`config.mk`:
```
export PLATFORM = asap7
export DESIGN_NAME = exunit_custom_sched_flat
export DESIGN_NICKNAME = d
export VERILOG_FILES = /design/src/rtl/exunit_custom_sched_if.sv /design/src/rtl/exunit_custom_sched.sv /design/src/flat_wrapper.sv
export SDC_FILE = /design/constraint.sdc
export NUM_CORES = 1
export LEC_CHECK = 0
export BUFFER_PORTS_ARGS = -buffer_cell BUFx2_ASAP7_75t_R
export CAP_MARGIN = 20
export CORE_AREA = 1 1 7.3 7.5
export CORNER = TC
export CTS_CLUSTER_DIAMETER = 10
export DETAILED_ROUTE_END_ITERATION = 8
export DIE_AREA = 0 0 8.3 8.5
export GPL_TIMING_DRIVEN = 0
export PLACE_DENSITY_LB_ADDON = 0.3
export SETUP_SLACK_MARGIN = 15.0
export SYNTH_ARGS = -nofsm -noshare
export SYNTH_HDL_FRONTEND = slang
export SYNTH_SLANG_ARGS = --single-unit
```
`constraint.sdc`:
```
# times in ps, capacitances in fF
create_clock -name clk -period 405 [get_ports clk]
set_clock_uncertainty 15 [all_clocks]
set_input_delay 60.75 -clock clk [delete_from_list [all_inputs] [get_ports clk]]
set_output_delay 60.75 -clock clk [all_outputs]
set_load 1 [all_outputs]
```
`src/rtl/exunit_custom_sched_if.sv`:
```
// Issue / writeback handshake bundle between the custom RS, the sequencer and the result-bus arbiter.
// Signal prefixes are from the sequencer's point of view (i_ = into sequencer, o_ = out of it).
interface exunit_custom_sched_if #(
    parameter int unsigned SPECTAG_LEN = 5,
    parameter int unsigned RRF_SEL     = 6
);
    logic                   i_issue;
    logic                   o_ready;
    logic [2:0]             i_funct3;
    logic                   i_dstval;
    logic [RRF_SEL-1:0]     i_rrftag;
    logic [SPECTAG_LEN-1:0] i_spectag;
    logic                   i_specbit;
    logic                   i_prmiss;
    logic                   i_prsuccess;
    logic [SPECTAG_LEN-1:0] i_spectagfix;
    logic                   o_dp_start;
    logic                   o_wb_req;
    logic                   i_wb_gnt;
    logic                   o_rob_we;
    logic                   o_rrf_we;
    logic [RRF_SEL-1:0]     o_wb_rrftag;
    logic                   o_kill_speculative;

    modport master (
        output i_issue, i_funct3, i_dstval, i_rrftag, i_spectag, i_specbit,
               i_prmiss, i_prsuccess, i_spectagfix, i_wb_gnt,
        input  o_ready, o_dp_start, o_wb_req, o_rob_we, o_rrf_we, o_wb_rrftag,
               o_kill_speculative
    );

    modport slave (
        input  i_issue, i_funct3, i_dstval, i_rrftag, i_spectag, i_specbit,
               i_prmiss, i_prsuccess, i_spectagfix, i_wb_gnt,
        output o_ready, o_dp_start, o_wb_req, o_rob_we, o_rrf_we, o_wb_rrftag,
               o_kill_speculative
    );
endinterface

```
`src/rtl/exunit_custom_sched.sv`:
```
// Issue/writeback sequencer for the custom execution unit: latency count, result-bus request, mispredict squash.
// Define CUSTOM_SCHED_PERF_EN to add the o_perf_issued / o_perf_killed event counters.
module exunit_custom_sched #(
    parameter int unsigned SPECTAG_LEN = 5,
    parameter int unsigned RRF_SEL     = 6,
    parameter int unsigned BASE_LAT    = 1,
    parameter int unsigned CNT_W       = 4
) (
    input  logic                clk,
    input  logic                reset,
    exunit_custom_sched_if.slave bus
`ifdef CUSTOM_SCHED_PERF_EN
    ,
    output logic [31:0]         o_perf_issued,
    output logic [31:0]         o_perf_killed
`endif
);

    localparam logic [1:0] S_IDLE = 2'd0;
    localparam logic [1:0] S_BUSY = 2'd1;
    localparam logic [1:0] S_WB   = 2'd2;

    logic [1:0]             r_state;
    logic [1:0]             w_state_nxt;
    logic [CNT_W-1:0]       r_cnt;
    logic [CNT_W-1:0]       w_cnt_nxt;
    logic [CNT_W-1:0]       w_load;
    logic                   r_dstval;
    logic                   r_specbit;
    logic                   r_dp_start;
    logic [RRF_SEL-1:0]     r_rrftag;
    logic [SPECTAG_LEN-1:0] r_spectag;

    logic w_kill;
    logic w_drop;
    logic w_grant;
    logic w_ready;
    logic w_accept;
    logic w_clr_spec;
    logic w_new_spec;

    // Squash/drop/confirm decisions for the held op and for the op being presented
    assign w_kill     = (r_state != S_IDLE) & r_specbit & (|(r_spectag & bus.i_spectagfix)) & bus.i_prmiss;
    assign w_drop     = bus.i_specbit & (|(bus.i_spectag & bus.i_spectagfix)) & bus.i_prmiss;
    assign w_clr_spec = bus.i_prsuccess & ~bus.i_prmiss & (|(r_spectag & bus.i_spectagfix));
    assign w_new_spec = bus.i_specbit &
                        ~(bus.i_prsuccess & ~bus.i_prmiss & (|(bus.i_spectag & bus.i_spectagfix)));

    assign w_grant  = (r_state == S_WB) & bus.i_wb_gnt & ~w_kill;
    assign w_ready  = (r_state == S_IDLE) | w_grant;
    assign w_accept = bus.i_issue & w_ready & ~w_drop;
    assign w_load   = CNT_W'(BASE_LAT) + CNT_W'(bus.i_funct3) - CNT_W'(1);

    // Next-state: a same-cycle accept overrides whatever the current state decided
    always_comb begin
        w_state_nxt = r_state;
        w_cnt_nxt   = r_cnt;
        case (r_state)
            S_IDLE: ;
            S_BUSY: begin
                if (w_kill) begin
                    w_state_nxt = S_IDLE;
                end else begin
                    w_cnt_nxt = r_cnt - CNT_W'(1);
                    if (r_cnt == CNT_W'(1)) w_state_nxt = S_WB;
                end
            end
            S_WB: begin
                if (w_kill || bus.i_wb_gnt) w_state_nxt = S_IDLE;
            end
            default: w_state_nxt = S_IDLE;
        endcase
        if (w_accept) begin
            w_cnt_nxt   = w_load;
            w_state_nxt = (w_load != '0) ? S_BUSY : S_WB;
        end
    end

    always_ff @(posedge clk or negedge reset) begin
        if (!reset) begin
            r_state    <= S_IDLE;
            r_cnt      <= '0;
            r_dstval   <= 1'b0;
            r_specbit  <= 1'b0;
            r_dp_start <= 1'b0;
            r_rrftag   <= '0;
            r_spectag  <= '0;
        end else begin
            r_state    <= w_state_nxt;
            r_cnt      <= w_cnt_nxt;
            r_dp_start <= w_accept;
            if (w_accept) begin
                r_dstval  <= bus.i_dstval;
                r_rrftag  <= bus.i_rrftag;
                r_spectag <= bus.i_spectag;
                r_specbit <= w_new_spec;
            end else if (w_clr_spec) begin
                r_specbit <= 1'b0;
            end
        end
    end

    // ready/rob_we/rrf_we/kill follow the same-cycle grant and mispredict inputs
    assign bus.o_ready            = w_ready;
    assign bus.o_dp_start         = r_dp_start;
    assign bus.o_wb_req           = (r_state == S_WB);
    assign bus.o_rob_we           = w_grant;
    assign bus.o_rrf_we           = w_grant & r_dstval;
    assign bus.o_wb_rrftag        = r_rrftag;
    assign bus.o_kill_speculative = w_kill;

`ifdef CUSTOM_SCHED_PERF_EN
    always_ff @(posedge clk or negedge reset) begin
        if (!reset) begin
            o_perf_issued <= '0;
            o_perf_killed <= '0;
        end else begin
            if (w_accept) o_perf_issued <= o_perf_issued + 32'd1;
            if (w_kill)   o_perf_killed <= o_perf_killed + 32'd1;
        end
    end
`endif

endmodule

```
`src/flat_wrapper.sv`:
```
// flat-port wrapper written by rule: the top's interface ports become plain ports
module exunit_custom_sched_flat 
#(
    parameter int unsigned SPECTAG_LEN = 5,
    parameter int unsigned RRF_SEL     = 6,
    parameter int unsigned BASE_LAT    = 1,
    parameter int unsigned CNT_W       = 4
)
  (clk, reset, bus_i_issue, bus_i_funct3, bus_i_dstval, bus_i_rrftag, bus_i_spectag, bus_i_specbit, bus_i_prmiss, bus_i_prsuccess, bus_i_spectagfix, bus_i_wb_gnt, bus_o_ready, bus_o_dp_start, bus_o_wb_req, bus_o_rob_we, bus_o_rrf_we, bus_o_wb_rrftag, bus_o_kill_speculative);
  exunit_custom_sched_if #(.SPECTAG_LEN(SPECTAG_LEN), .RRF_SEL(RRF_SEL)) bus_i ();
  input  logic clk;
  input  logic reset;
  input wire logic [$bits(bus_i.i_issue)-1:0] bus_i_issue;
  input wire logic [$bits(bus_i.i_funct3)-1:0] bus_i_funct3;
  input wire logic [$bits(bus_i.i_dstval)-1:0] bus_i_dstval;
  input wire logic [$bits(bus_i.i_rrftag)-1:0] bus_i_rrftag;
  input wire logic [$bits(bus_i.i_spectag)-1:0] bus_i_spectag;
  input wire logic [$bits(bus_i.i_specbit)-1:0] bus_i_specbit;
  input wire logic [$bits(bus_i.i_prmiss)-1:0] bus_i_prmiss;
  input wire logic [$bits(bus_i.i_prsuccess)-1:0] bus_i_prsuccess;
  input wire logic [$bits(bus_i.i_spectagfix)-1:0] bus_i_spectagfix;
  input wire logic [$bits(bus_i.i_wb_gnt)-1:0] bus_i_wb_gnt;
  output wire logic [$bits(bus_i.o_ready)-1:0] bus_o_ready;
  output wire logic [$bits(bus_i.o_dp_start)-1:0] bus_o_dp_start;
  output wire logic [$bits(bus_i.o_wb_req)-1:0] bus_o_wb_req;
  output wire logic [$bits(bus_i.o_rob_we)-1:0] bus_o_rob_we;
  output wire logic [$bits(bus_i.o_rrf_we)-1:0] bus_o_rrf_we;
  output wire logic [$bits(bus_i.o_wb_rrftag)-1:0] bus_o_wb_rrftag;
  output wire logic [$bits(bus_i.o_kill_speculative)-1:0] bus_o_kill_speculative;
  assign bus_i.i_issue = bus_i_issue;
  assign bus_i.i_funct3 = bus_i_funct3;
  assign bus_i.i_dstval = bus_i_dstval;
  assign bus_i.i_rrftag = bus_i_rrftag;
  assign bus_i.i_spectag = bus_i_spectag;
  assign bus_i.i_specbit = bus_i_specbit;
  assign bus_i.i_prmiss = bus_i_prmiss;
  assign bus_i.i_prsuccess = bus_i_prsuccess;
  assign bus_i.i_spectagfix = bus_i_spectagfix;
  assign bus_i.i_wb_gnt = bus_i_wb_gnt;
  assign bus_o_ready = bus_i.o_ready;
  assign bus_o_dp_start = bus_i.o_dp_start;
  assign bus_o_wb_req = bus_i.o_wb_req;
  assign bus_o_rob_we = bus_i.o_rob_we;
  assign bus_o_rrf_we = bus_i.o_rrf_we;
  assign bus_o_wb_rrftag = bus_i.o_wb_rrftag;
  assign bus_o_kill_speculative = bus_i.o_kill_speculative;
  exunit_custom_sched #(.SPECTAG_LEN(SPECTAG_LEN), .RRF_SEL(RRF_SEL), .BASE_LAT(BASE_LAT), .CNT_W(CNT_W)) u_core (.clk(clk), .reset(reset), .bus(bus_i));
endmodule
```
`asap7_excerpts/config.mk`:
```
# From asap7/config.mk (excerpt)
# The design's config.mk overrides what is set with ?=.
export DONT_USE_CELLS          = *x1p*_ASAP7* *xp*_ASAP7*
export DONT_USE_CELLS          += SDF* ICG*
export PLACE_DENSITY ?= 0.60
export MIN_ROUTING_LAYER       ?= M2
export MIN_CLK_ROUTING_LAYER   ?= M4
export MAX_ROUTING_LAYER       ?= M7
```
`asap7_excerpts/tech.lef`:
```
# From asap7/lef/asap7_tech_1x_201209.lef (excerpt)
LAYER M1
  TYPE ROUTING ;
  DIRECTION VERTICAL ;
  PITCH 0.036 ;
  WIDTH 0.018 ;
END M1
LAYER M2
  TYPE ROUTING ;
  DIRECTION HORIZONTAL ;
  WIDTH 0.018 ;
  PITCH 0.045 0.036 ;
END M2
LAYER M3
  TYPE ROUTING ;
  DIRECTION VERTICAL ;
  PITCH 0.036 ;
  WIDTH 0.018 ;
END M3
LAYER M4
  TYPE ROUTING ;
  DIRECTION HORIZONTAL ;
  PITCH 0.048 ;
  WIDTH 0.024 ;
END M4
LAYER M5
  TYPE ROUTING ;
  DIRECTION VERTICAL ;
  PITCH 0.048 ;
  WIDTH 0.024 ;
END M5
LAYER M6
  TYPE ROUTING ;
  DIRECTION HORIZONTAL ;
  PITCH 0.064 ;
  WIDTH 0.032 ;
END M6
LAYER M7
  TYPE ROUTING ;
  DIRECTION VERTICAL ;
  PITCH 0.064 ;
  WIDTH 0.032 ;
  TYPE ROUTING ;
  DIRECTION VERTICAL ;
END M7
# From asap7/lef/asap7sc7p5t_28_R_1x_220121a.lef (excerpt)
SITE asap7sc7p5t
  CLASS CORE ;
  SIZE 0.054 BY 0.270 ;
END asap7sc7p5t
```
`asap7_excerpts/setRC.tcl`:
```
# From asap7/setRC.tcl (excerpt)
# kohm/um and fF/um, for estimates until the routed wires are extracted.
set_layer_rc -layer M2 -resistance 4.62311E-02 -capacitance 1.84542E-01
set_layer_rc -layer M3 -resistance 3.63251E-02 -capacitance 1.53955E-01
set_layer_rc -layer M4 -resistance 2.03083E-02 -capacitance 1.89434E-01
set_layer_rc -layer M5 -resistance 1.93005E-02 -capacitance 1.71593E-01
set_layer_rc -layer M6 -resistance 1.18619E-02 -capacitance 1.76146E-01
set_layer_rc -layer M7 -resistance 1.25311E-02 -capacitance 1.47030E-01
set_wire_rc -signal -resistance 3.23151E-02 -capacitance 1.73323E-01
set_wire_rc -clock -resistance 5.13971E-02 -capacitance 1.44549E-01
```
`asap7_excerpts/cells.lib`:
```
/* Excerpt of the cell library that the flow read, with its values unchanged. Cells: for some kinds
   of gate, the type with the most total area after synthesis (run 1). Some cells of the worst setup
   path after layout (run 1) are included. Delay tables are given for some arcs of that path, cut to
   the rows and columns near its slews and loads. The other tables are samples, cut to their first
   index points. Units and nominal conditions, the same in each file, are given once. Everything
   else is left out. */
/* asap7/lib/NLDM/asap7sc7p5t_AO_RVT_TT_nldm_211120.lib.gz */
library (asap7sc7p5t_AO_RVT_TT_nldm_211120) {
  delay_model : table_lookup;
  capacitive_load_unit (1,ff);
  leakage_power_unit : "1pW";
  time_unit : "1ps";
  voltage_unit : "1V";
  nom_temperature : 25;
  nom_voltage : 0.7;
  operating_conditions (PVT_0P7V_25C) {
    process : 1;
    temperature : 25;
    voltage : 0.7;
  }
  cell (AO21x1_ASAP7_75t_R) {
    area : 0.08748;
    leakage_power () {
      value : 121.333;
    }
    pin (Y) {
      direction : output;
      function : "(A1 * A2) + (B)";
    }
    pin (A1) {
      direction : input;
      capacitance : 0.556025;
    }
    pin (A2) {
      direction : input;
      capacitance : 0.57002;
    }
    pin (B) {
      direction : input;
      capacitance : 0.570737;
    }
  }
}
/* asap7/lib/NLDM/asap7sc7p5t_INVBUF_RVT_TT_nldm_220122.lib.gz */
library (asap7sc7p5t_INVBUF_RVT_TT_nldm_211120) {
  lu_table_template (delay_template_7x7_x1) {
    variable_1 : input_net_transition;
    variable_2 : total_output_net_capacitance;
  }
  cell (BUFx2_ASAP7_75t_R) {
    area : 0.0729;
    pin (Y) {
      direction : output;
      function : "A";
      timing () {
        related_pin : "A";
        timing_sense : positive_unate;
        timing_type : combinational;
        cell_rise (delay_template_7x7_x1) {
          index_1 ("5, 10");
          index_2 ("1.44, 2.88");
          values ( \
            "17.1391, 20.4947", \
            "18.9382, 22.2233" \
          );
        }
      }
    }
    pin (A) {
      direction : input;
      capacitance : 0.534279;
    }
  }
  cell (INVx1_ASAP7_75t_R) {
    area : 0.04374;
    leakage_power () {
      value : 51.1588;
    }
    pin (Y) {
      direction : output;
      function : "!A";
      timing () {
        related_pin : "A";
        timing_sense : negative_unate;
        timing_type : combinational;
        cell_fall (delay_template_7x7_x1) {
          index_1 ("20, 40");
          index_2 ("0.72, 1.44");
          values ( \
            "10.1061, 13.3743", \
            "13.269, 17.8226" \
          );
        }
      }
    }
    pin (A) {
      direction : input;
      capacitance : 0.619928;
    }
  }
}
/* asap7/lib/NLDM/asap7sc7p5t_OA_RVT_TT_nldm_211120.lib.gz */
library (asap7sc7p5t_OA_RVT_TT_nldm_211120) {
  lu_table_template (delay_template_7x7_x1) {
    variable_1 : input_net_transition;
    variable_2 : total_output_net_capacitance;
  }
  cell (OAI21x1_ASAP7_75t_R) {
    area : 0.11664;
    pin (Y) {
      direction : output;
      function : "(!A1 * !A2) + (!B)";
      timing () {
        related_pin : "A2";
        timing_sense : negative_unate;
        timing_type : combinational;
        cell_rise (delay_template_7x7_x1) {
          index_1 ("10, 20");
          index_2 ("5.76, 11.52, 23.04");
          values ( \
            "31.3675, 53.6559, 98.1501", \
            "34.0502, 56.3046, 100.952" \
          );
        }
      }
    }
    pin (A1) {
      direction : input;
      capacitance : 1.1124;
    }
    pin (A2) {
      direction : input;
      capacitance : 0.952497;
    }
    pin (B) {
      direction : input;
      capacitance : 1.25069;
    }
  }
}
/* asap7/lib/NLDM/asap7sc7p5t_SEQ_RVT_TT_nldm_220123.lib */
library (asap7sc7p5t_SEQ_RVT_TT_nldm_220123) {
  lu_table_template (delay_template_7x7) {
    variable_1 : input_net_transition;
    variable_2 : total_output_net_capacitance;
  }
  power_lut_template (passive_power_template_7x1) {
    variable_1 : input_transition_time;
  }
  cell (DFFASRHQNx1_ASAP7_75t_R) {
    area : 0.37908;
    leakage_power () {
      value : 288.555;
    }
    pin (QN) {
      direction : output;
      function : "IQN";
      timing () {
        related_pin : "CLK";
        timing_sense : non_unate;
        timing_type : rising_edge;
        cell_rise (delay_template_7x7) {
          index_1 ("20, 40");
          index_2 ("1.44, 2.88");
          values ( \
            "61.5683, 70.0939", \
            "67.1315, 75.668" \
          );
        }
      }
    }
    pin (CLK) {
      direction : input;
      capacitance : 0.462899;
      internal_power () {
        when : "(!D * !RESETN * !SETN * !QN)";
        rise_power (passive_power_template_7x1) {
          index_1 ("5, 10, 20");
          values ( \
            "0.267014, 0.264108, 0.259228" \
          );
        }
      }
    }
    pin (D) {
      direction : input;
      capacitance : 0.561679;
    }
    pin (RESETN) {
      direction : input;
      capacitance : 0.73979;
    }
    pin (SETN) {
      direction : input;
      capacitance : 1.07945;
    }
    ff (IQN,IQNN) {
      clear : "!SETN";
      clocked_on : "CLK";
      next_state : "!D";
      preset : "!RESETN";
    }
  }
}
/* asap7/lib/NLDM/asap7sc7p5t_SIMPLE_RVT_TT_nldm_211120.lib.gz */
library (asap7sc7p5t_SIMPLE_RVT_TT_nldm_211120) {
  lu_table_template (delay_template_7x7_x1) {
    variable_1 : input_net_transition;
    variable_2 : total_output_net_capacitance;
  }
  cell (AND2x2_ASAP7_75t_R) {
    area : 0.08748;
    pin (Y) {
      direction : output;
      function : "(A * B)";
      timing () {
        related_pin : "B";
        timing_sense : positive_unate;
        timing_type : combinational;
        cell_rise (delay_template_7x7_x1) {
          index_1 ("20, 40");
          index_2 ("1.44, 2.88, 5.76");
          values ( \
            "24.0901, 27.6689, 33.958", \
            "29.1856, 32.8519, 39.2134" \
          );
        }
      }
    }
    pin (A) {
      direction : input;
      capacitance : 0.483326;
    }
    pin (B) {
      direction : input;
      capacitance : 0.526322;
    }
  }
  cell (AND4x1_ASAP7_75t_R) {
    area : 0.10206;
    leakage_power () {
      value : 92.1278;
    }
    pin (Y) {
      direction : output;
      function : "(A * B * C * D)";
    }
    pin (A) {
      direction : input;
      capacitance : 0.59462;
    }
    pin (B) {
      direction : input;
      capacitance : 0.552521;
    }
    pin (C) {
      direction : input;
      capacitance : 0.549304;
    }
    pin (D) {
      direction : input;
      capacitance : 0.567779;
    }
  }
}
```
Use of the excerpt's cells after synthesis (run 1)
{ "synth_cell_usage": {"columns": ["cell", "count", "area_um2"], "rows": [
  ["DFFASRHQNx1", 20, 7.582],
  ["AND4x1", 13, 1.327],
  ["AO21x1", 14, 1.225],
  ["INVx1", 21, 0.919],
  ["AND2x2", 3, 0.262],
  ["OAI21x1", 2, 0.233],
  ["BUFx2", 3, 0.219],
  ["other types (21)", 46, 5.613],
  ["all cells", 122, 17.379]
]} }

Cell delays on the worst setup path of the routed design (run 1)
Loads are pin plus wire capacitance. Wire resistance can move a delay away from a plain table lookup.
{ "layout_path_start": {"path_type": "flip-flop to output port", "launch_clock_arrival_ps": 46.1} }
{ "layout_path_arcs": {"columns": ["cell", "arc", "edges", "wire_delay_in_ps", "input_transition_ps", "load_fF", "cell_delay_ps", "t_out_ps"], "rows": [
  ["DFFASRHQNx1", "CLK->QN", "rise->rise", 0.0, 33.8, 1.90, 68.1, 114.2],
  ["INVx1", "A->Y", "rise->fall", 0.1, 30.9, 0.82, 12.4, 126.7],
  ["AO222x2", "C1->Y", "fall->fall", 0.1, 13.1, 1.73, 42.5, 169.2],
  ["OAI21x1", "A2->Y", "fall->rise", 0.1, 16.8, 9.78, 48.4, 217.7],
  ["AND3x1", "B->Y", "rise->rise", 0.7, 94.0, 1.71, 42.5, 261.0],
  ["AND2x2", "B->Y", "rise->rise", 0.3, 22.9, 0.56, 22.6, 283.9],
  ["BUFx2", "A->Y", "rise->rise", 0.0, 8.2, 1.17, 17.6, 301.6]
]} }
{ "layout_capture": {"arrival_time_ps": 301.7, "t_required_ps": 329.3, "path_slack_ps": 27.6} }

==> results of run 1 <==
[Yosys cell counts, drive strengths merged]
cell type,n,share of area (%)
TIEHI,1,0.25
BUF,6,3.8
OAI21,2,1.3
INV,25,6.8
AOI21,2,1.3
AOI211,1,1.0
AND4,15,9.0
OR4,2,1.2
AO22,3,2.3
AO21,14,7.0
OR3,5,2.5
OA211,1,0.67
AO32,1,0.67
NAND2,2,1.0
AO222,2,2.0
NAND3,2,2.6
AND3,4,2.0
DFFASRHQN,20,44
AND2,3,1.5
AO31,4,5.4
NOR2,3,1.5
AND5,2,1.3
OA21,2,1.2
[per-layer routing]
layer / up-vias / global-route usage [%] / share of wire [%]
M1: 533 / - / -
M3: 99 / 12.5 / 45
M5: 0 / 3.46 / 7.8
M6: 0 / 0 / 0
M2: 736 / 14.4 / 37
M7: - / 0 / 0
M4: 25 / 2.38 / 11
[kinds of logic after synthesis]
logic type | after synthesis | share of synthesized area, %
other | 1 | 0.252
AOI/OAI and AO/OA | 32 | 22.9
buffers and inverters | 31 | 10.6
DFF | 20 | 43.6
and+or+nand+nor | 38 | 22.7
[power by group through the flow]
stage / sequential, mW / clock (mW) / combinational [mW]
after detailed placement: 0.118 / 0 / 0.154
after CTS: 0.116 / 0.0256 / 0.155
final: 0.116 / 0.0254 / 0.154
after floorplan: 0.115 / 0 / 0.123
after global placement: 0.118 / 0 / 0.152
after global routing: 0.118 / 0.0271 / 0.162
[path summary, 6_finish.rpt]
| check | endpoint | slack [ps] | depth (start not counted) |
|---|---|---|---|
| max in group asynchronous | u_core.bus.o_wb_rrftag[0]$_DFFE_PN0P_ | 346 | 1 |
| worst max-delay path | bus_o_rrf_we | 28 | 6 |
| worst max register to register | u_core.r_cnt[2]$_DFFE_PN0P_ | 110 | 6 |
| worst min register to register | u_core.r_dstval$_DFFE_PN0P_ | 42 | 1 |
| min in group clk | u_core.r_cnt[0]$_DFFE_PN0P_ | 22 | 3 |
| worst min-delay path | u_core.bus.o_wb_rrftag[5]$_DFFE_PN0P_ | 4 | 1 |
[registers in the layout (all words and copies together) (netlist names)]
signal and cells:
u_core.bus.o_wb_rrftag 6, u_core.r_spectag 5, u_core.r_dstval 1, u_core.r_specbit 1, u_core.r_state 2, u_core.r_cnt 4, u_core.bus.o_dp_start 1
[area by class of cell]
class	count	share of cell area [%]
plain buffers	6	2.91
clock buffers	3	0.970
inverters	25	5.24
multi-input cells	70	35.1
flip-flops and latches	20	33.6
well taps	46	5.95
tie cells	20	3.88
repair buffers	38	12.3
[layout by cell type (no fill, tap or decap), types with 3 or more instances in the layout]
cell type,count
OR3x1,5
BUFx6f,3
BUFx2,44
AO21x1,14
AND3x1,4
AO22x1,3
TIEHIx1,20
AND4x1,13
AO31x2,4
INVx1,21
AND2x2,3
DFFASRHQNx1,20
NOR2x1,3
[per-stage QoR]
stage               util [%]  hold WS (ps)  cell area, sq um  setup slack (ps)
global route            57.9          4.29              22.5              15.9
global placement        57.4          43.2              22.3              73.6
detailed placement      57.4          43.8              22.3              74.3
floorplan                  -          24.6              18.2               112
finish                  57.9          4.49              22.5              27.6
CTS                     57.9          5.25              22.5              26.6
[critical path: stages, from the launching register on]
cell	delay, ps
DFFASRHQNx1	68
INVx1	12
AO222x2	42
OAI21x1	48
AND3x1	43
AND2x2	23
BUFx2	18
==> metrics.log, run 1 <==
INFO  metric outcome = finished, final reports clean
INFO  metric power.static_leakage = between 10 and 15 nW
INFO  metric boundaryPins = 39
INFO  metric antennaDiodeCount = 0
INFO  metric worst_hold_path_type = in2async
INFO  metric critical_path_required = 329 ps
INFO  metric dr.pass1.iters = 2
INFO  metric multi_input_comb_area = 7.92 sq um
INFO  metric slew-limit-headroom = a little over two thirds
INFO  metric crit_path_end_kind = output pin
INFO  metric area_of_the_die = 70.6 sq um
INFO  metric m3WireLength = 160 microns
INFO  metric criticalPathCategory = reg2out
INFO  metric place_hpwl = 283 microns
INFO  metric critical_path.startpoint_type = register
INFO  metric p_sw_share = 38.6%
INFO  metric power = 0.296 mW
INFO  metric postCtsSetupRepairBufs = 0
INFO  metric syn_to_final_growth = 29.7%
INFO  metric layout-drive-gt1-share = 36.3%
INFO  metric worst_path_max_fanout = 8
INFO  metric gp_routability_congestion = 0.509
INFO  metric synth.avg_cell_area = around 0.14 sq um
INFO  metric post_cts_resize_count = 0
INFO  metric routed_len_inst = 1.57 microns
INFO  metric layout.filler_cells = 213
INFO  metric numCtsBuffers = 3
INFO  metric finalHoldViolations = 0
INFO  metric clk-insertion-delay-late = 47 ps
INFO  metric row_count = 23
INFO  metric timing.final.crit_share = 93.2%
INFO  metric cp_data_arrival_time = slightly above 300 ps
INFO  metric drt-initial-drc-count = 18
INFO  metric combPwrFrac = 52.1%
INFO  metric fin_tns_setup = 0 ps
INFO  metric max_cap_violations = 0
INFO  metric gr-total-overflow = 0
INFO  metric numClockSinks = 20
INFO  metric number_of_global_route_vias_before_repair = roughly 1400
INFO  metric initial_core_util = 44.7%
INFO  metric dp.cells = between 200 and 250
INFO  metric clock_tree_from_tritoncts = done
INFO  metric yosysUniqueCellTypes = 28
INFO  metric yosys_warnings = 1
INFO  metric m4_wirelength = 38 microns
INFO  metric routed_via_density = 6.11
INFO  metric p_int = 0.181 mW
INFO  metric wire_length_of_the_first_global_routing_pass = 581 microns
INFO  metric groute.usage.overall = between 6 and 7%
INFO  metric sequentialPowerShare = 39.3%
INFO  metric clk_pin_slew = 34 ps
INFO  metric cts_hold_buf = 0
INFO  metric critical_path.reg2reg.startpoint = u_core.r_spectag[2]$_DFFE_PN0P_
INFO  metric routed_wl = 359 microns
INFO  metric m2Wirelength = 132 microns
INFO  metric power_density = 13100 mW/mm^2
INFO  metric drt_drc_violations_left = 0
INFO  metric syn-instance-count = 122
INFO  metric ant_nets = 0
INFO  metric max_rail_drop_vdd = 3.42 mV
INFO  metric htreeDepth = 1
INFO  metric root_buffer = BUFx2
INFO  metric chip_width = 8.30 microns
INFO  metric placement.io_buffers = 38
INFO  metric detailroute.via_count = around 1400
INFO  metric coreArea = 38.9 sq um
INFO  metric area_of_all_sequential_standard_cells = 7.58 sq um
INFO  metric netSwitchingPower = between 0.1 and 0.15 mW
INFO  metric cts_buffer_depth = 2
INFO  metric setup_viol = 0
INFO  metric finish.cell_count_without_fillers = ~230
INFO  metric report.final.slew_viol_count = 0
INFO  metric num-nets-final = between 200 and 250
INFO  metric fmaxAchievable = 2.65 GHz
INFO  metric worst_setup_path_startpoint = u_core.r_spectag[2]$_DFFE_PN0P_
INFO  metric synth_area = approximately 17 sq um
INFO  metric tightest_slew = 94.0 ps
INFO  metric dieHeight = around 8.5 microns
INFO  metric min_period = 377 ps
INFO  metric synth.ff_latch_count = 20
INFO  metric grt_start_max_net_pins = 21
INFO  metric power_frac_clock = 8.6%
INFO  metric synth_sequential_area_ratio = between 40 and 50%
INFO  metric grt_setup_unrepaired = false
Note: power is estimated with default switching activity, not from simulation.
==> inputs of run 2 (changes only) <==
--- a/config.mk
+++ b/config.mk
@@ -5,16 +5,17 @@
 export SDC_FILE = /design/constraint.sdc
 export NUM_CORES = 1
 export LEC_CHECK = 0
-export BUFFER_PORTS_ARGS = -buffer_cell BUFx2_ASAP7_75t_R
+export BUFFER_PORTS_ARGS = -buffer_cell BUFx4_ASAP7_75t_R
 export CAP_MARGIN = 20
 export CORE_AREA = 1 1 7.3 7.5
 export CORNER = TC
 export CTS_CLUSTER_DIAMETER = 10
+export CTS_CLUSTER_SIZE = 24
 export DETAILED_ROUTE_END_ITERATION = 8
 export DIE_AREA = 0 0 8.3 8.5
 export GPL_TIMING_DRIVEN = 0
 export PLACE_DENSITY_LB_ADDON = 0.3
-export SETUP_SLACK_MARGIN = 15.0
+export SETUP_SLACK_MARGIN = 40.0
 export SYNTH_ARGS = -nofsm -noshare
 export SYNTH_HDL_FRONTEND = slang
 export SYNTH_SLANG_ARGS = --single-unit
==> run 2 against run 1 <==
Against the previous run: global-route usage increased by 0.44 points; clock-buffer cell count grew 1; clock power increased by 36%; first-iteration DRC count is 100% lower; combinational power rose by 11%; critical path depth did not move; routed wire length increased by 8.6%; sequential share of layout area is 2.3 points lower; hold slack better by 9.2 ps; sequential power is essentially flat; core utilization grew 4.2 points; final area increased by 7.2%; critical path type unchanged; critical endpoint unchanged.
==> metrics.log, run 2 (synthesis gave the netlist of run 1 again) <==
INFO  metric max_ffs_per_register = 6 (unchanged)
INFO  metric htreeDepth = 1 (unchanged)
INFO  metric power_density = 13300 mW/mm^2 (+1.3%)
INFO  metric routed_len_inst = 1.67 microns (+6.3%)
INFO  metric global_route.usage.m2 = 14.2% (-0.24 points)
INFO  metric coreArea = 38.9 sq um (unchanged)
INFO  metric dp_slack = 60.8 ps (-13.5 ps)
INFO  metric routed_wl = 390 microns (+8.6%)
INFO  metric critical_path.startpoint_type = register
INFO  metric criticalPathCategory = reg2out
INFO  metric chip_width = 8.30 microns (unchanged)
INFO  metric drt_drc_violations_left = 0 (unchanged)
INFO  metric clk-insertion-delay-late = 47 ps (about the same)
INFO  metric max_rail_drop_vdd = 3.42 mV (about the same)
INFO  metric max_cap_violations = 0 (unchanged)
INFO  metric fmaxAchievable = 2.83 GHz (+6.8%)
INFO  metric clk_pin_slew = 36 ps (+3 ps)
INFO  metric row_count = 23 (unchanged)
INFO  metric crit_path_end_kind = output pin
INFO  metric report.final.slew_viol_count = 0 (unchanged)
INFO  metric grt_start_max_net_pins = 21 (unchanged)
INFO  metric post_cts_resize_count = 0 (unchanged)
INFO  metric setup_viol = 0 (unchanged)
INFO  metric boundaryPins = 39 (unchanged)
INFO  metric timing.final.crit_share = 87.3% (-5.9 points)
INFO  metric gr-total-overflow = 0 (unchanged)
INFO  metric ant_nets = 0 (unchanged)
INFO  metric gp_routability_congestion = 0.518 (+1.8%)
INFO  metric final_critical_path_setup_slack = 51.4 ps (+23.9 ps)
INFO  metric top_usage_layer = M3
INFO  metric cts_buffer_depth = 2 (unchanged)
INFO  metric cp_data_arrival_time = 278 ps (-24 ps)
INFO  metric power.static_leakage = 17.5 nW (+20%)
INFO  metric numCtsBuffers = 3 (unchanged)
INFO  metric slew-limit-headroom = 80.4% (+9.8 points)
INFO  metric setup.reg_to_reg.worst_slack = 118 ps (+8 ps)
INFO  metric worst_hold_path_type = in2async
INFO  metric grt.m4_usage = 2.44% (+0.060 points)
INFO  metric num-nets-final = 215 (+1.9%)
INFO  metric syn_to_final_growth = 39.0%
INFO  metric numClockSinks = 20 (unchanged)
INFO  metric tightest_slew = 62.6 ps (-31.3 ps)
INFO  metric layout-drive-gt1-share = 38.0% (+1.7 points)
INFO  metric fin_tns_setup = 0 ps (unchanged)
INFO  metric detailroute.via_count = 1449 (+4.0%)
INFO  metric rr_endpoint = u_core.r_cnt[1]$_DFFE_PN0P_
INFO  metric number_of_global_route_vias_before_repair = 1463 (+5.9%)
INFO  metric root_buffer = BUFx2
INFO  metric outcome = finished, final reports clean
INFO  metric layout.filler_cells = 224 (+5.2%)
INFO  metric drt-initial-drc-count = 0 (-18)
INFO  metric routed_via_density = 6.22 (+1.8%)
INFO  metric place_hpwl = 300 microns (+6.3%)
INFO  metric dr.pass1.iters = 1 (-1)
INFO  metric m3_usage = 14.8% (+2.3 points)
INFO  metric min_period = 354 ps (-23.9 ps)
INFO  metric final_cell_mix = BUFx4 (38), INVx1 (21), DFFASRHQNx1 (20), TIEHIx1 (20), AO21x1 (14)
INFO  metric grt_setup_unrepaired = false
INFO  metric initial_core_util = 44.7% (unchanged)
INFO  metric antennaDiodeCount = 0 (unchanged)
INFO  metric finalHoldViolations = 0 (unchanged)
INFO  metric layout_commonest_cell = BUFx4
INFO  metric r2r.worst_path.cells = 7 (+1)
INFO  metric area_of_the_die = 70.6 sq um (unchanged)
INFO  metric clock_tree_from_tritoncts = done
INFO  metric wire_length_of_the_first_global_routing_pass = 624 microns (+7.4%)
INFO  metric groute.usage.overall = 7.08% (+0.44 points)
INFO  metric dieHeight = 8.50 microns (unchanged)
INFO  metric critical_path_required = 329 ps (about the same)
INFO  metric worst_path_max_fanout = 4 (-4)
INFO  metric placement.io_buffers = 38 (unchanged)
INFO  metric critical_path.reg2reg.startpoint = u_core.r_spectag[2]$_DFFE_PN0P_
==> run 2: cell count changes in the layout (fill, tap and decap cells not counted), sizes merged <==
| cell | before | now |
|---|---|---|
| BUF | 47 | 52 |
==> run 2: metal layers <==
metal / up-vias / share of wire (%) / wire length [microns]
M7: - / 0 / 0
M6: 0 / 0 / 0
M5: 0 / 6.2 / 24
M4: 22 / 8.2 / 32
M3: 83 / 49 / 193
M2: 802 / 35 / 138
M1: 542 / - / -
==> run 2: critical path: stages (launching register included) <==
cell,delay [ps]
DFFASRHQNx1,69
INVx1,12
AO222x2,42
OAI21x1,25
AND3x1,35
AND2x2,23
BUFx4,22
==> run 2: power by group <==
group          switching, mW  internal, mW  leakage, nW
logic                 0.0792        0.0914         13.6
clock network         0.0187        0.0159        0.443
registers             0.0197        0.0958         3.41
total                  0.118         0.203         17.5
==> run 2: worst max path at each step <==
stage	start	end	slack, ps
after global routing	u_core.r_spectag[2]$_DFFE_PN0P_	bus_o_rrf_we	44
after floorplan	u_core.r_spectag[2]$_DFFE_PN0P_	bus_o_rrf_we	112
after detailed placement	bus_i_spectagfix[1]	bus_o_rrf_we	61
after global placement	bus_i_spectagfix[1]	bus_o_rrf_we	62
final	u_core.r_spectag[2]$_DFFE_PN0P_	bus_o_rrf_we	51
after CTS	u_core.r_state[0]$_DFFE_PN0P_	bus_o_ready	47
==> run 2: timing repair <==
item	CTS	global route
setup buffers	2	1
endpoints found under the setup margin	3	1
cloned	0	0
hold endpoints to repair	14	0
hold buffers	1	0
pin swaps	1	0
==> run 2: metrics by stage <==
step           cells  power (mW)  hold slack, ps  utilization (%)  instance area [sq um]
3_3_place_gp     225       0.281            43.2             60.2                   23.4
2_1_floorplan    141       0.238            24.6                -                   18.2
6_report         233       0.321            13.7             62.1                   24.2
3_5_place_dp     225       0.284            44.3             60.2                   23.4
5_1_grt          233       0.331            13.2             62.1                   24.2
4_1_cts          232       0.319            14.1             61.9                   24.1
==> run 2: final cells by class <==
cell class	count	area, sq um	share of cell area, %
Buffer	6	0.656	2.72
Clock buffer	4	0.394	1.63
Inverter	25	1.18	4.89
Multi-Input combinational cell	70	7.92	32.8
Sequential cell	20	7.58	31.4
Tap cell	46	1.34	5.55
Tie cell	20	0.875	3.62
Timing Repair Buffer	42	4.21	17.4
==> inputs of run 3 (changes only) <==
--- a/config.mk
+++ b/config.mk
@@ -7,12 +7,12 @@
 export LEC_CHECK = 0
 export BUFFER_PORTS_ARGS = -buffer_cell BUFx4_ASAP7_75t_R
 export CAP_MARGIN = 20
-export CORE_AREA = 1 1 7.3 7.5
+export CORE_AREA = 1 1 6.6 8.2
 export CORNER = TC
 export CTS_CLUSTER_DIAMETER = 10
 export CTS_CLUSTER_SIZE = 24
 export DETAILED_ROUTE_END_ITERATION = 8
-export DIE_AREA = 0 0 8.3 8.5
+export DIE_AREA = 0 0 7.6 9.2
 export GPL_TIMING_DRIVEN = 0
 export PLACE_DENSITY_LB_ADDON = 0.3
 export SETUP_SLACK_MARGIN = 40.0
==> constraint.sdc (replaced) <==
# times in ps, capacitances in fF
create_clock -name clk -period 310 [get_ports clk]
set_clock_uncertainty 15 [all_clocks]
set_input_delay 46.5 -clock clk [delete_from_list [all_inputs] [get_ports clk]]
set_output_delay 46.5 -clock clk [all_outputs]
set_load 1 [all_outputs]
==> run 3 against run 2 <==
Against the previous run: the flow now finishes with violations (setup timing); setup slack worse by 71 ps; hold slack improved by 1.0 ps; die area decreased by 0.89%; core utilization increased by 6.3 points; global-route usage rose by 0.26 points; sequential cell count unchanged; routed wire length rose by 8.7%; clock-buffer cell count is the same; power increased by 46%; via count increased by 4.3%; largest power group unchanged.
==> metrics.log, run 3 (synthesis gave the netlist of run 1 again) <==
INFO  metric gp_routability_congestion = 0.518 (about the same)
INFO  metric max_cap_violations = 0 (unchanged)
INFO  metric dieHeight = 9.20 microns (+8.2%)
INFO  metric number_of_global_route_vias_before_repair = 1525 (+4.2%)
INFO  metric final_core_util = 68.4% (+6.3 points)
INFO  metric wire_length_of_the_first_global_routing_pass = 678 microns (+8.7%)
INFO  metric max_rail_drop_vdd = 9.41 mV (+180%)
INFO  metric ant_nets = 0 (unchanged)
INFO  metric clock_tree_from_tritoncts = done
INFO  metric routed_via_density = 5.93 (-4.7%)
INFO  metric critical_path.startpoint_type = register
INFO  metric m2Wirelength = 150 microns (+8.7%)
INFO  metric final_critical_path_setup_slack = -19.3 ps (-70.7 ps)
INFO  metric critical_path_required = 249 ps (-81 ps)
INFO  metric numClockSinks = 20 (unchanged)
INFO  metric grt_setup_unrepaired = true
INFO  metric dp_slack = -2.84 ps (-63.7 ps)
INFO  metric slowest_stage = DFFASRHQNx1
INFO  metric p_sw_share = 35.6% (-1.1 points)
INFO  metric worst_hold_path_type = in2async
INFO  metric m3WireLength = 218 microns (+13%)
INFO  metric setup_viol = 6 (+6)
INFO  metric critPathCapture = bus_o_ready
INFO  metric fin_worst_hold_slack = 14.7 ps (+1.03 ps)
INFO  metric power_frac_clock = 9.5% (-1.3 points)
INFO  metric detailroute.via_count = 1511 (+4.3%)
INFO  metric finalHoldViolations = 0 (unchanged)
INFO  metric routed_wl = 424 microns (+8.7%)
INFO  metric numCtsBuffers = 3 (unchanged)
INFO  metric crit_path_end_kind = output pin
INFO  metric r2r.worst_path.cells = 9 (+2)
INFO  metric power_density = 17500 mW/mm^2 (+32%)
INFO  metric grt_start_max_net_pins = 21 (unchanged)
INFO  metric worstPathCellList = INVx2 -> AO222x2 -> OAI21x1 -> BUFx3 -> BUFx6f -> AND2x4 -> BUFx6f
INFO  metric htreeDepth = 1 (unchanged)
INFO  metric timing.final.crit_share = 106%
INFO  metric cpPeakStageDelay = 65 ps (-4 ps)
INFO  metric place_hpwl = 294 microns (-2.0%)
INFO  metric layout.filler_cells = 207 (-7.6%)
INFO  metric combPwrFrac = 58.7% (+5.5 points)
INFO  metric coreArea = 39.0 sq um (+0.37%)
INFO  metric netSwitchingPower = 0.166 mW (+41%)
INFO  metric drt_drc_violations_left = 0 (unchanged)
INFO  metric sequentialPowerShare = 31.8% (-4.2 points)
INFO  metric clk_pin_slew = 35 ps (-2 ps)
INFO  metric criticalPathCategory = reg2out
INFO  metric fin_tns_setup = -61.6 ps (-61.6 ps)
INFO  metric fmaxAchievable = 3.04 GHz
INFO  metric critical-path-top-delay-family = compound AO/OA/AOI/OAI gates
INFO  metric worst_setup_path_startpoint = u_core.r_spectag[1]$_DFFE_PN0P_
INFO  metric syn_to_final_growth = 53.7%
INFO  metric final_cell_mix = BUFx4 (34), INVx1 (20), DFFASRHQNx1 (20), TIEHIx1 (20), AO21x1 (14)
INFO  metric max_ffs_per_register = 6 (unchanged)
INFO  metric routed_len_inst = 1.66 microns (-0.66%)
INFO  metric failing_checks = setup timing
INFO  metric postLayoutCellArea = 26.7 sq um (+11%)
INFO  metric rr_endpoint = u_core.r_cnt[1]$_DFFE_PN0P_
INFO  metric boundaryPins = 39 (unchanged)
INFO  metric layout-drive-gt1-share = 43.8% (+5.9 points)
INFO  metric placedInstanceArea = 23.7 sq um (+1.0%)
INFO  metric dr.pass1.iters = 2 (+1)
INFO  metric initial_core_util = 44.5% (-0.17 points)
INFO  metric finish.cell_count_without_fillers = 255 (+9.4%)
INFO  metric m4_wirelength = 36 microns (+13%)
INFO  metric area_of_the_die = 69.9 sq um (-0.89%)
INFO  metric worst-path-buf-inv = 4 (+2)
INFO  metric min_period = around 330 ps
INFO  metric p_int = 0.301 mW (+48%)
INFO  metric crit_cells = 7 (+1)
INFO  metric setup.reg_to_reg.worst_slack = -3 ps (-121 ps)
INFO  metric dp.cells = 231 (+2.7%)
INFO  metric cpMostUsedCell = BUFx6f
INFO  metric outcome = finished with violations
INFO  metric report.final.slew_viol_count = 0 (unchanged)
INFO  metric power.static_leakage = 22.9 nW (+31%)
INFO  metric row_count = 26 (+13%)
INFO  metric worst_path_max_fanout = 4 (unchanged)
INFO  metric slew-limit-headroom = 81.0% (+0.54 points)
INFO  metric chip_width = 7.60 microns (-8.4%)
INFO  metric placement.io_buffers = 38 (unchanged)
INFO  metric groute.usage.overall = 7.34% (+0.26 points)
INFO  metric layout_commonest_cell = BUFx4
INFO  metric power = 0.467 mW (+46%)
INFO  metric num-nets-final = 231 (+7.4%)
INFO  metric cp_data_arrival_time = 268 ps (-10 ps)
INFO  metric drt-initial-drc-count = 28 (+28)
INFO  metric tightest_slew = 60.9 ps (-1.72 ps)
INFO  metric cts_buffer_depth = 2 (unchanged)
INFO  metric clk-insertion-delay-late = 47 ps (about the same)
INFO  metric antennaDiodeCount = 0 (unchanged)
INFO  metric root_buffer = BUFx2
INFO  metric critical_path.reg2reg.startpoint = u_core.r_spectag[1]$_DFFE_PN0P_
INFO  metric gr-total-overflow = 0 (unchanged)
-- run 3: how the worst min path moves through the flow --
stage,startpoint,end,slack [ps],depth (start not counted)
floorplan,reset,u_core.bus.o_dp_start$_DFF_PN0_,10,0
global placement,reset,u_core.bus.o_wb_rrftag[4]$_DFFE_PN0P_,42,1
detailed placement,reset,u_core.bus.o_wb_rrftag[4]$_DFFE_PN0P_,42,1
CTS,reset,u_core.bus.o_wb_rrftag[4]$_DFFE_PN0P_,0.7,2
global route,bus_i_funct3[0],u_core.r_cnt[0]$_DFFE_PN0P_,12,3
finish,reset,u_core.bus.o_wb_rrftag[4]$_DFFE_PN0P_,15,3
-- run 3: cell type report --
class | count | area [sq um] | area share (%)
multi-input cells | 70 | 8.05 | 30.1
flip-flops and latches | 20 | 7.58 | 28.4
repair buffers | 58 | 6.30 | 23.6
well taps | 52 | 1.52 | 5.68
inverters | 25 | 1.21 | 4.53
tie cells | 20 | 0.875 | 3.28
plain buffers | 6 | 0.787 | 2.95
clock buffers | 4 | 0.394 | 1.47
-- run 3: tightest hold or removal path: stages --
cell   delay [ps]
BUFx2          13
BUFx2          16
BUFx4          37
-- run 3: repair_timing --
action,in CTS,in global routing
gates cloned,2,0
hold buffers,1,1
setup buffers,13,3
hold endpoints to repair,20,7
pin swaps,14,11
resized for setup,20,7
endpoints found under the setup margin,22,24
-- run 3: power by group through the flow --
stage | combinational (mW) | sequential (mW) | clock [mW]
after floorplan | 0.163 | 0.151 | 0
after global placement | 0.216 | 0.153 | 0
after global routing | 0.285 | 0.150 | 0.0471
final | 0.274 | 0.149 | 0.0445
after detailed placement | 0.220 | 0.154 | 0
after CTS | 0.261 | 0.148 | 0.0445
-- run 3: routing by layer --
layer | part of all wire, % | vias to the layer above | track usage (%)
M1 | - | 575 | -
M2 | 35 | 816 | 15.3
M3 | 51 | 101 | 15.3
M4 | 8.5 | 19 | 2.35
M5 | 4.5 | 0 | 2.68
M6 | 0 | 0 | 0
M7 | 0 | - | 0
